**src/rtl/seq_gen.sv**
```systemverilog
// seq_gen: serial pattern generator.
// Accepts a PAT_W-bit pattern, repeat count and inter-frame gap through a
// valid/ready start handshake, then shifts the pattern out MSB-first, one bit
// per clock, on dout qualified by dout_en. All outputs except start_ready are
// registered; the next-cycle output values are derived from the next state so
// that the first pattern bit appears in the cycle right after the accept edge.

module seq_gen #(
  parameter int PAT_W = 5,
  parameter int CNT_W = 8,
  parameter int GAP_W = 4
) (
  input  logic             clk,
  input  logic             rst,
  input  logic             start_valid,
  output logic             start_ready,
  input  logic [PAT_W-1:0] pattern,
  input  logic [CNT_W-1:0] repeat_num,
  input  logic [GAP_W-1:0] gap,
  input  logic             abort,
  output logic             dout,
  output logic             dout_en,
  output logic             frame_start,
  output logic             busy,
  output logic             done
);

  localparam int IDX_W = (PAT_W > 1) ? $clog2(PAT_W) : 1;
  localparam logic [IDX_W-1:0] IDX_TOP = IDX_W'(PAT_W - 1);

  typedef enum logic [1:0] {
    IDLE = 2'd0,
    SEND = 2'd1,
    GAP  = 2'd2,
    DONE = 2'd3
  } state_t;

  state_t             state_r,  state_nx;
  logic [PAT_W-1:0]   shadow_r, shadow_nx;
  logic [IDX_W-1:0]   idx_r,    idx_nx;
  logic [CNT_W-1:0]   rem_r,    rem_nx;
  logic [GAP_W-1:0]   gap_r,    gap_nx;
  logic [GAP_W-1:0]   gcnt_r,   gcnt_nx;
  logic               load_s;
  logic               dout_nx;
  logic               dout_en_nx;
  logic               frame_start_nx;
  logic               busy_nx;
  logic               done_nx;

  // Handshake readiness is decoded straight from the state register.
  assign start_ready = (state_r == IDLE) || (state_r == DONE);

  // Next-state, next-counter and next-output computation.
  always_comb begin
    state_nx  = state_r;
    shadow_nx = shadow_r;
    idx_nx    = idx_r;
    rem_nx    = rem_r;
    gap_nx    = gap_r;
    gcnt_nx   = gcnt_r;
    load_s    = 1'b0;

    case (state_r)
      IDLE: begin
        // abort is a no-op in IDLE, so a concurrent start is still taken
        if (start_valid) begin
          load_s = 1'b1;
        end else begin
          state_nx = IDLE;
        end
      end
      SEND: begin
        if (abort) begin
          state_nx = IDLE;
        end else if (idx_r == {IDX_W{1'b0}}) begin
          if (rem_r > CNT_W'(1)) begin
            rem_nx = rem_r - CNT_W'(1);
            if (gap_r != {GAP_W{1'b0}}) begin
              state_nx = GAP;
              gcnt_nx  = gap_r;
            end else begin
              idx_nx = IDX_TOP;
            end
          end else begin
            state_nx = DONE;
          end
        end else begin
          idx_nx = idx_r - IDX_W'(1);
        end
      end
      GAP: begin
        if (abort) begin
          state_nx = IDLE;
        end else if (gcnt_r == GAP_W'(1)) begin
          state_nx = SEND;
          idx_nx   = IDX_TOP;
        end else begin
          gcnt_nx = gcnt_r - GAP_W'(1);
        end
      end
      DONE: begin
        // abort outranks a start arriving in the done slot
        if (abort) begin
          state_nx = IDLE;
        end else if (start_valid) begin
          load_s = 1'b1;
        end else begin
          state_nx = IDLE;
        end
      end
      default: begin
        state_nx = IDLE;
      end
    endcase

    if (load_s) begin
      state_nx  = SEND;
      shadow_nx = pattern;
      idx_nx    = IDX_TOP;
      rem_nx    = (repeat_num == {CNT_W{1'b0}}) ? CNT_W'(1) : repeat_num;
      gap_nx    = gap;
    end else begin
      shadow_nx = shadow_nx;
    end

    dout_en_nx     = (state_nx == SEND);
    dout_nx        = dout_en_nx ? shadow_nx[idx_nx] : 1'b0;
    frame_start_nx = dout_en_nx && (idx_nx == IDX_TOP);
    busy_nx        = (state_nx == SEND) || (state_nx == GAP);
    done_nx        = (state_nx == DONE);
  end

  // State, counters and registered outputs; rst returns everything to idle.
  always_ff @(posedge clk) begin
    if (rst) begin
      state_r     <= IDLE;
      shadow_r    <= {PAT_W{1'b0}};
      idx_r       <= {IDX_W{1'b0}};
      rem_r       <= {CNT_W{1'b0}};
      gap_r       <= {GAP_W{1'b0}};
      gcnt_r      <= {GAP_W{1'b0}};
      dout        <= 1'b0;
      dout_en     <= 1'b0;
      frame_start <= 1'b0;
      busy        <= 1'b0;
      done        <= 1'b0;
    end else begin
      state_r     <= state_nx;
      shadow_r    <= shadow_nx;
      idx_r       <= idx_nx;
      rem_r       <= rem_nx;
      gap_r       <= gap_nx;
      gcnt_r      <= gcnt_nx;
      dout        <= dout_nx;
      dout_en     <= dout_en_nx;
      frame_start <= frame_start_nx;
      busy        <= busy_nx;
      done        <= done_nx;
    end
  end

endmodule

```
**config.mk**
```make
export PLATFORM = ihp-sg13g2
export DESIGN_NAME = seq_gen
export DESIGN_NICKNAME = d
export VERILOG_FILES = /design/src/rtl/seq_gen.sv
export SDC_FILE = /design/constraint.sdc
export NUM_CORES = 1
export LEC_CHECK = 0
export BUFFER_PORTS_ARGS = -buffer_cell sg13g2_buf_2
export CAP_MARGIN = 20
export CORE_AREA = 18 18 100 103
export CTS_CLUSTER_SIZE = 5
export DETAILED_ROUTE_END_ITERATION = 10
export DIE_AREA = 0 0 118 121
export GPL_TIMING_DRIVEN = 0
export PLACE_DENSITY = 0.72
export SYNTH_ARGS = -nofsm -noshare
export SYNTH_HDL_FRONTEND = slang
export SYNTH_SLANG_ARGS = --single-unit
```
**constraint.sdc**
```tcl
create_clock -name clk -period 1.9 [get_ports clk]
set_input_delay 0.57 -clock clk [delete_from_list [all_inputs] [get_ports clk]]
set_output_delay 0.57 -clock clk [all_outputs]
set_load 0.05 [all_outputs]
```
# After elaboration in Yosys (flattened, before gate mapping)
# Cells that the tools add are included.
dict set report totals {
  ff_bits 31
  latch_bits 0
  ram_bits 0
  rom_bits 0
  inputBits 21
  word_cells 83
  mem_count 0
}
dict set report classes {
  addsub 3
  n_mul 0
  div_mod_pow 0
  magnitude_cmp 2
  n_eq_ne 15
  shifts 0
  mux 37
  n_bitwise 1
  reduce_logical 14
}
# operator count
set op_table {}
lappend op_table {{$mux 8} 6}
lappend op_table {{$mux 4} 6}
lappend op_table {{$mux 3} 7}
lappend op_table {{$mux 2} 9}
lappend op_table {{$ne 2x2->1 const B} 6}
lappend op_table {{$eq 2x2->1 const B} 4}
lappend op_table {{$gt 8x1->1 const B} 1}
lappend op_table {{$logic_not 8->1} 1}
lappend op_table {{$pmux 2 s4} 1}
lappend op_table {{$pmux 4 s2} 1}
lappend op_table {{$reduce_bool 2->1} 4}
lappend op_table {{$sub 8x1->8 const B} 1}
lappend op_table {{$reduce_and 7->1} 1}
lappend op_table {{$pmux 3 s2} 1}
lappend op_table {{$mux 5} 1}
lappend op_table {{$eq 2x1->1 const B} 2}
lappend op_table {{$eq 4x1->1 const B} 1}
lappend op_table {{$lt 3x4->1 const B} 1}
lappend op_table {{$reduce_and 4->1} 1}
lappend op_table {{$reduce_bool 4->1} 1}
lappend op_table {{$sub 4x1->4 const B} 1}
lappend op_table {{$bmux 1 s3} 1}
lappend op_table {{$eq 3x3->1 const B} 1}
lappend op_table {{$logic_not 3->1} 1}
lappend op_table {{9 further kinds} 12}

# Longest topological paths before layout
# Gate-level depths: netlist (run 1).
dict set report depth {
  depth_word 10
  mapped_depth 8
  ltp_nobuf 7
}

# Worst setup path before layout (run 1)
# OpenSTA, ideal clock, no wires.
dict set report synth_timing {
  path_kind {input to register}
  from {input port abort}
  to {register dout}
  arrival_ns 1.487
  t_required_ns 1.771
  path_slack_ns 0.283
  path_stages 7
  path_buffers 0
  cell_sequence {or2_1 or4_1 a221oi_1 nand2b_1 mux2_1 nand4_1 o21ai_1}
}
dict set report synth_between {
  elab_chain_cells 6
  elab_cells_between_ends 17
}
# item line_no
set synth_rtl {}
lappend synth_rtl {{from (decl)} 20} ;# input logic abort,
lappend synth_rtl {{branches (longest 6 deep; another with $mux 5)} --}
lappend synth_rtl {{to (signal assigned)} 155} ;# dout <= dout_nx;
lappend synth_rtl {{to (decl)} 21} ;# output logic dout,
# Several ways; the timed one is not identified. The select of a mux whose other input is x is not followed.
# A chain may end at the register's enable or synchronous reset.

# Worst setup path in the final report (run 1)
dict set report layout_timing {
  from {register state_r[0]}
  to {output port start_ready}
}
dict set report layout_between {
  elab_chain_cells 2
  elab_cells_between_ends 3
}
# item line_no
set layout_rtl {}
lappend layout_rtl {{from (decl)} 38} ;# state_t state_r, state_nx;
lappend layout_rtl {{from (signal assigned)} 149} ;# state_r <= state_nx;
lappend layout_rtl {{$eq 2x2->1 or $logic_not 2->1 (tied branches)} 52} ;# assign start_ready = (state_r == IDLE) || (state_r == DONE);
lappend layout_rtl {{$logic_or 1x1->1 (*)} 52}
lappend layout_rtl {{to (decl)} 16} ;# output logic start_ready,
# Mark *: on every way between the ends. The rest lies on a longest branch, timed or not.

==> results of run 1 <==
cell families (layout without fill, tap and decap cells):
family	after synthesis	after routing	synth area share
and+or+nand+nor	105	105	0.287
buffers and inverters	16	63	0.0363
muxes	6	6	0.0325
xor gates and xnor gates	5	5	0.0217
other	1	31	0.00217
AOI/OAI and AO/OA	54	54	0.167
DFF	31	31	0.454
report_power, final:
group | internal, mW | total [mW] | switching, mW
clock | 0.174 | 0.324 | 0.150
combinational | 0.0883 | 0.211 | 0.123
sequential | 0.939 | 0.962 | 0.0236
total | 1.20 | 1.50 | 0.296
critical path, stage by stage (launching register included):
cell and delay (ns):
dfrbpq_1 0.22, buf_8 0.09, buf_1 0.13, nor2b_1 0.11
buf_1 0.19, nor2_1 0.07, buf_2 0.14
per-layer routing:
layer   up-vias  track usage  wire length [um]
Metal3       31       0.0922              2570
Metal2      721        0.177              3330
Metal1      923            -                 -
Metal5        -            0                 7
Metal4        3            0               148
per-stage QoR:
step / total power, mW / hold WS, ns / worst slack, ns / cell area, um^2
after global placement: 1.17 / 0.307 / -0.0945 / 3790
final: 1.50 / 0.327 / 0.144 / 4020
after floorplan: 1.12 / 0.290 / 0.283 / 3570
after CTS: 1.51 / 0.328 / 0.0147 / 4000
after global routing: 1.57 / 0.351 / 0.0301 / 4020
after detailed placement: 1.18 / 0.314 / -0.208 / 3860
cell usage in the layout, fill, tap and decap left out:
cell      netlist  layout
a21o_1          4       4
a21oi_1        13      12
a21oi_2         1       2
a221oi_1        7       7
a22oi_1         6       6
and2_1          9       9
and4_1          1       1
buf_1           5      16
buf_2           2      28
buf_4           0       9
buf_8           1       1
dfrbpq_1       31      31
inv_1           8       9
mux2_1          6       6
nand2_1        19      19
nand2b_1        5       5
nand2b_2        2       2
nand3_1         5       5
nand3b_1        4       4
nand4_1         2       2
nor2_1         25      25
nor2_2          1       1
nor2b_1         4       4
nor3_1          9       9
nor3_2          2       2
nor4_1          4       4
o21ai_1        23      23
or2_1           7       7
or3_1           2       2
or4_1           4       4
tiehi           1      31
xor2_1          5       5
how the worst min path moves through the flow:
stage	start	endpoint	cells past startpoint
2_1_floorplan	rem_r[7]	rem_r[7]	2
3_3_place_gp	rem_r[7]	rem_r[7]	2
3_5_place_dp	gcnt_r[3]	gcnt_r[3]	2
4_1_cts	gcnt_r[3]	gcnt_r[3]	2
5_1_grt	gcnt_r[3]	gcnt_r[3]	2
6_report	gcnt_r[2]	gcnt_r[2]	2
sequential cells by signal (all words and copies together) (netlist names):
name	cells
busy	1
shadow_r	5
rem_r	8
dout_en	1
frame_start	1
done	1
state_r	2
dout	1
gcnt_r	4
gap_r	4
idx_r	3
area by class of cell:
type | instances | share of cell area
Tie cell | 31 | 0.0559
Clock inverter | 1 | 0.00135
Buffer | 8 | 0.0194
Timing Repair Buffer | 37 | 0.0785
Clock buffer | 9 | 0.0325
Sequential cell | 31 | 0.378
Inverter | 8 | 0.0108
Multi-Input combinational cell | 170 | 0.424
repair_timing:
item / in CTS / in global routing
gates resized for setup: 0 / 1
endpoints found under the setup margin: 0 / 1
setup buffers: 0 / 2
==> flow_metrics.env, run 1 <==
export IMPL_outcome="finished, final reports clean"
export IMPL_fin_crit_ns=1.76
export IMPL_drt_iter0_drc=74
export IMPL_drt_pass1_iter_count=4
export IMPL_htreeDepth=3
export IMPL_ant_nets=0
export IMPL_synth_ff_type="dfrbpq_1"
export IMPL_synth_area_leaders="dfrbpq_1, o21ai_1, nor2_1, nand2_1, a21oi_1"
export IMPL_synth_most_common_cell="dfrbpq_1"
export IMPL_fin_skew_ns=0.00659
export IMPL_maxCapViolations=0
export IMPL_std_cell_rows=22
export IMPL_drt_wl_total_um=6060
export IMPL_wl_per_cell_um=20.5
export IMPL_worst_slew_pin_slew_ns=0.258
export IMPL_core_area_mm2=0.00679
export IMPL_vdd_ir_drop_max_uv=2150
export IMPL_dp_hpwl_um=4750
export IMPL_multi_input_area_mm2=0.00171
export IMPL_cts_sinks=31
export IMPL_start_kind="register"
export IMPL_cts_tree="built"
export IMPL_synth_cells=218
export IMPL_ff2ff_setup_slack_ns=0.29
export IMPL_synth_area_per_cell_um2=15.4
export IMPL_yosysWarnings=1
export IMPL_hold_viol=0
export IMPL_worstSetupEndpoint="start_ready"
export IMPL_gr_total_overflow=0
export IMPL_timing_rr_start="state_r[0]"
export IMPL_dieArea_mm2=0.0143
export IMPL_io_pins=27
export IMPL_grt_max_degree=9
export IMPL_rsz0062_at_grt="false"
export IMPL_seqCellArea_mm2=0.00152
export IMPL_root_buffer="buf_4"
export IMPL_layout_cells_non_filler=295
export IMPL_end_kind="primary output"
export IMPL_dpl_cell_count=283
export IMPL_leakagePower_nw=185
export IMPL_antennaDiodeCount=0
export IMPL_critPathRequiredTime_ns=1.33
export IMPL_drv_slew=0
export IMPL_area_growth_pct=20.2
export IMPL_routed_via_density=5.69
export IMPL_initial_core_util=0.493
export IMPL_worst_r2r_endpoint="dout"
export IMPL_reg2reg_depth=9
export IMPL_ys_seq_area_frac=0.454
export IMPL_synth_area_mm2=0.00335
export IMPL_path_clk_slew_ns=0.04
export IMPL_startpoint="state_r[0]"
export IMPL_fillers=394
export IMPL_drv_fanout=0
export IMPL_place_congestion=0.490
export IMPL_grt_pass1_vias=1718
export IMPL_clk_latency_ns=0.23
export IMPL_finalSetupTns_ns=0
export IMPL_crit_type="reg2out"
export IMPL_die_h_um=121
export IMPL_setup_viol=0
export IMPL_crit_arrival_ns=1.19
export IMPL_drive_gt1_frac=0.153
export IMPL_relSlewSlack=0.897
export IMPL_cp_max_fo=8
export IMPL_grt_pass1_wl_um=9820
export IMPL_antenna_found_initial=0
export IMPL_nWellTaps=0
export IMPL_period_share=0.924
export IMPL_die_x_um=118
export IMPL_clock_path_buffers=2
export IMPL_yosysTopAreaCellShare=0.454
export IMPL_numCtsBuffers=9
export IMPL_power_per_cell_area_mw_per_mm2=372
export IMPL_layout_nets=317
export IMPL_hold_class="reg2reg"
export IMPL_gr_usage_all_layers=0.0642
export IMPL_max_freq_mhz=570
export IMPL_synth_top_cell_by_area="dfrbpq_1"
export IMPL_netlist_cell_type_count=31
export IMPL_drc=0
export IMPL_vias=1678
export IMPL_io_buffers=25
export IMPL_yosys_register_bits=31
export IMPL_final_util=0.593
export IMPL_hold_buffers=0
export IMPL_synthTopCellsByCount="dfrbpq_1, nor2_1, o21ai_1, nand2_1, a21oi_1"
Note: power is estimated with default switching activity, not from simulation.
==> inputs of run 2 (changes only) <==
Settings changed: RECOVER_POWER set to 100.
==> run 2 against run 1 <==
Design area shrank 0.50%. Via count down 0.12%. Global-route usage is the same. Clock power barely moved. Sequential share of layout area rose by 0.19 points. Largest cell class unchanged. Largest power group unchanged.
==> flow_metrics.env, run 2 (synthesis results as in run 1) <==
export IMPL_outcome="finished, final reports clean"
export IMPL_hold_buffers=0
export IMPL_grt_max_degree=9
export IMPL_root_buffer="buf_4"
export IMPL_hold_class="reg2reg"
export IMPL_antennaDiodeCount=0
export IMPL_core_area_mm2=0.00679
export IMPL_largest_register_ffs=8
export IMPL_std_cell_rows=22
export IMPL_critPathRequiredTime_ns=1.33
export IMPL_gr_usage_all_layers=0.0642
export IMPL_metal4WireLength_um=109
export IMPL_numCtsBuffers=9
export IMPL_fin_skew_ns=0.00697
export IMPL_drc=0
export IMPL_path_clk_slew_ns=0.04
export IMPL_dpl_cell_count=283
export IMPL_clk_latency_ns=0.22
export IMPL_relSlewSlack=0.898
export IMPL_cts_tree="built"
export IMPL_initial_core_util=0.493
export IMPL_crit_buf_inv=4
export IMPL_dieArea_mm2=0.0143
export IMPL_vias=1676
export IMPL_crit_arrival_ns=1.19
export IMPL_drt_pass1_iter_count=4
export IMPL_fin_crit_ns=1.76
export IMPL_layout_cells_non_filler=295
export IMPL_setup_viol=0
export IMPL_layout_nets=317
export IMPL_die_h_um=121
export IMPL_worstHoldStart="gcnt_r[2]"
export IMPL_end_kind="primary output"
export IMPL_io_pins=27
export IMPL_grt_pass1_vias=1718
export IMPL_maxCapViolations=0
export IMPL_htreeDepth=3
export IMPL_drive_gt1_frac=0.119
export IMPL_drt_iter0_drc=54
export IMPL_hold_path_end="gcnt_r[2]"
export IMPL_worst_r2r_endpoint="dout"
export IMPL_drt_metal2_wl_um=3380
export IMPL_max_freq_mhz=567
export IMPL_ant_nets=0
export IMPL_nWellTaps=0
export IMPL_cts_sinks=31
export IMPL_clock_path_buffers=2
export IMPL_timing_rr_start="state_r[0]"
export IMPL_grt_pass1_wl_um=9820
export IMPL_gr_total_overflow=0
export IMPL_drv_slew=0
export IMPL_area_growth_pct=19.6
export IMPL_cp_common_cell="buf_1"
export IMPL_hold_ws_ns=0.328
export IMPL_start_kind="register"
export IMPL_dr_wl_metal3_um=2520
export IMPL_critPathSlowestCell="dfrbpq_1"
export IMPL_place_congestion=0.490
export IMPL_die_x_um=118
export IMPL_vdd_ir_drop_max_uv=2130
export IMPL_regMostFlops="rem_r"
export IMPL_critical_path_top_delay_family="buffers and inverters"
export IMPL_dp_worst_setup_slack_ns=-0.208
export IMPL_top_regs="rem_r: 8 flops, shadow_r: 5 flops"
export IMPL_dp_hpwl_um=4750
export IMPL_io_buffers=25
export IMPL_routed_via_density=5.68
export IMPL_leakagePower_nw=185
export IMPL_path_cells="buf_8 > buf_1 > nor2b_1 > buf_1 > nor2_1 > buf_2"
export IMPL_ff2ff_setup_slack_ns=0.27
export IMPL_rsz0062_at_grt="false"
export IMPL_placed_cell_area_mm2=0.00386
export IMPL_period_share=0.928
export IMPL_hold_viol=0
export IMPL_most_common_layout_cells="dfrbpq_1, tiehi, nor2_1, buf_1, o21ai_1"
export IMPL_drt_wl_total_um=6060
export IMPL_power_per_cell_area_mw_per_mm2=373
export IMPL_fin_ws_ns=0.137
export IMPL_reg2reg_depth=9
export IMPL_slowest_delay_ns=0.22
export IMPL_cp_max_fo=8
export IMPL_stdcell_area_mm2=0.00400
export IMPL_wl_per_cell_um=20.5
export IMPL_crit_type="reg2out"
export IMPL_drv_fanout=0
export IMPL_worst_slew_pin_slew_ns=0.257
export IMPL_antenna_found_initial=0
export IMPL_min_path_cells=2
export IMPL_finalSetupTns_ns=0
## run 2: cell types whose count changed in the layout (fill, tap and decap cells not counted)
cell / before / now
buf_1: 16 / 25
buf_2: 28 / 19
nor2_1: 25 / 26
nor2_2: 1 / 0
## run 2: how the worst max path moves through the flow
| stage | from | end | cells past startpoint |
|---|---|---|---|
| 2_1_floorplan | abort | dout | 7 |
| 6_report | state_r[0] | start_ready | 6 |
| 5_1_grt | start_valid | rem_r[6] | 10 |
| 3_5_place_dp | start_valid | dout | 9 |
| 4_1_cts | start_valid | dout | 9 |
| 3_3_place_gp | abort | dout | 8 |
## run 2: final cells by class
type                    count  area [um^2]
tie cells                  31          225
plain buffers               8         76.2
flip-flops and latches     31         1520
fillers                   400         2780
inverters                   8         43.5
clock buffers               9          131
clock inverters             1         5.44
multi-input cells         170         1700
repair buffers             37          301
## run 2: power by group
| group | switching (mW) | total [mW] | internal, mW |
|---|---|---|---|
| registers | 0.0236 | 0.962 | 0.939 |
| logic | 0.123 | 0.209 | 0.0857 |
| clock network | 0.148 | 0.323 | 0.174 |
| total | 0.295 | 1.49 | 1.20 |
## run 2: metal layers
| layer | share of wire | track usage |
|---|---|---|
| Metal5 | 0.0081 | 0 |
| Metal4 | 0.018 | 0 |
| Metal3 | 0.42 | 0.0922 |
| Metal2 | 0.56 | 0.177 |
## run 2: per-stage QoR
stage           util  total power, mW
3_5_place_dp   0.570             1.18
3_3_place_gp   0.559             1.17
4_1_cts        0.590             1.51
6_report       0.590             1.49
5_1_grt        0.590             1.57
2_1_floorplan      -             1.12
## run 2: timing repair
item / 4_1_cts / 5_1_grt
gates resized for setup: 0 / 1
setup buffers: 0 / 2
setup endpoints to repair: 0 / 1
## run 2: tightest hold or removal path, stage by stage, from the launching register on
cell and delay [ns]:
dfrbpq_1 0.19, a22oi_1 0.07, nor2_1 0.04
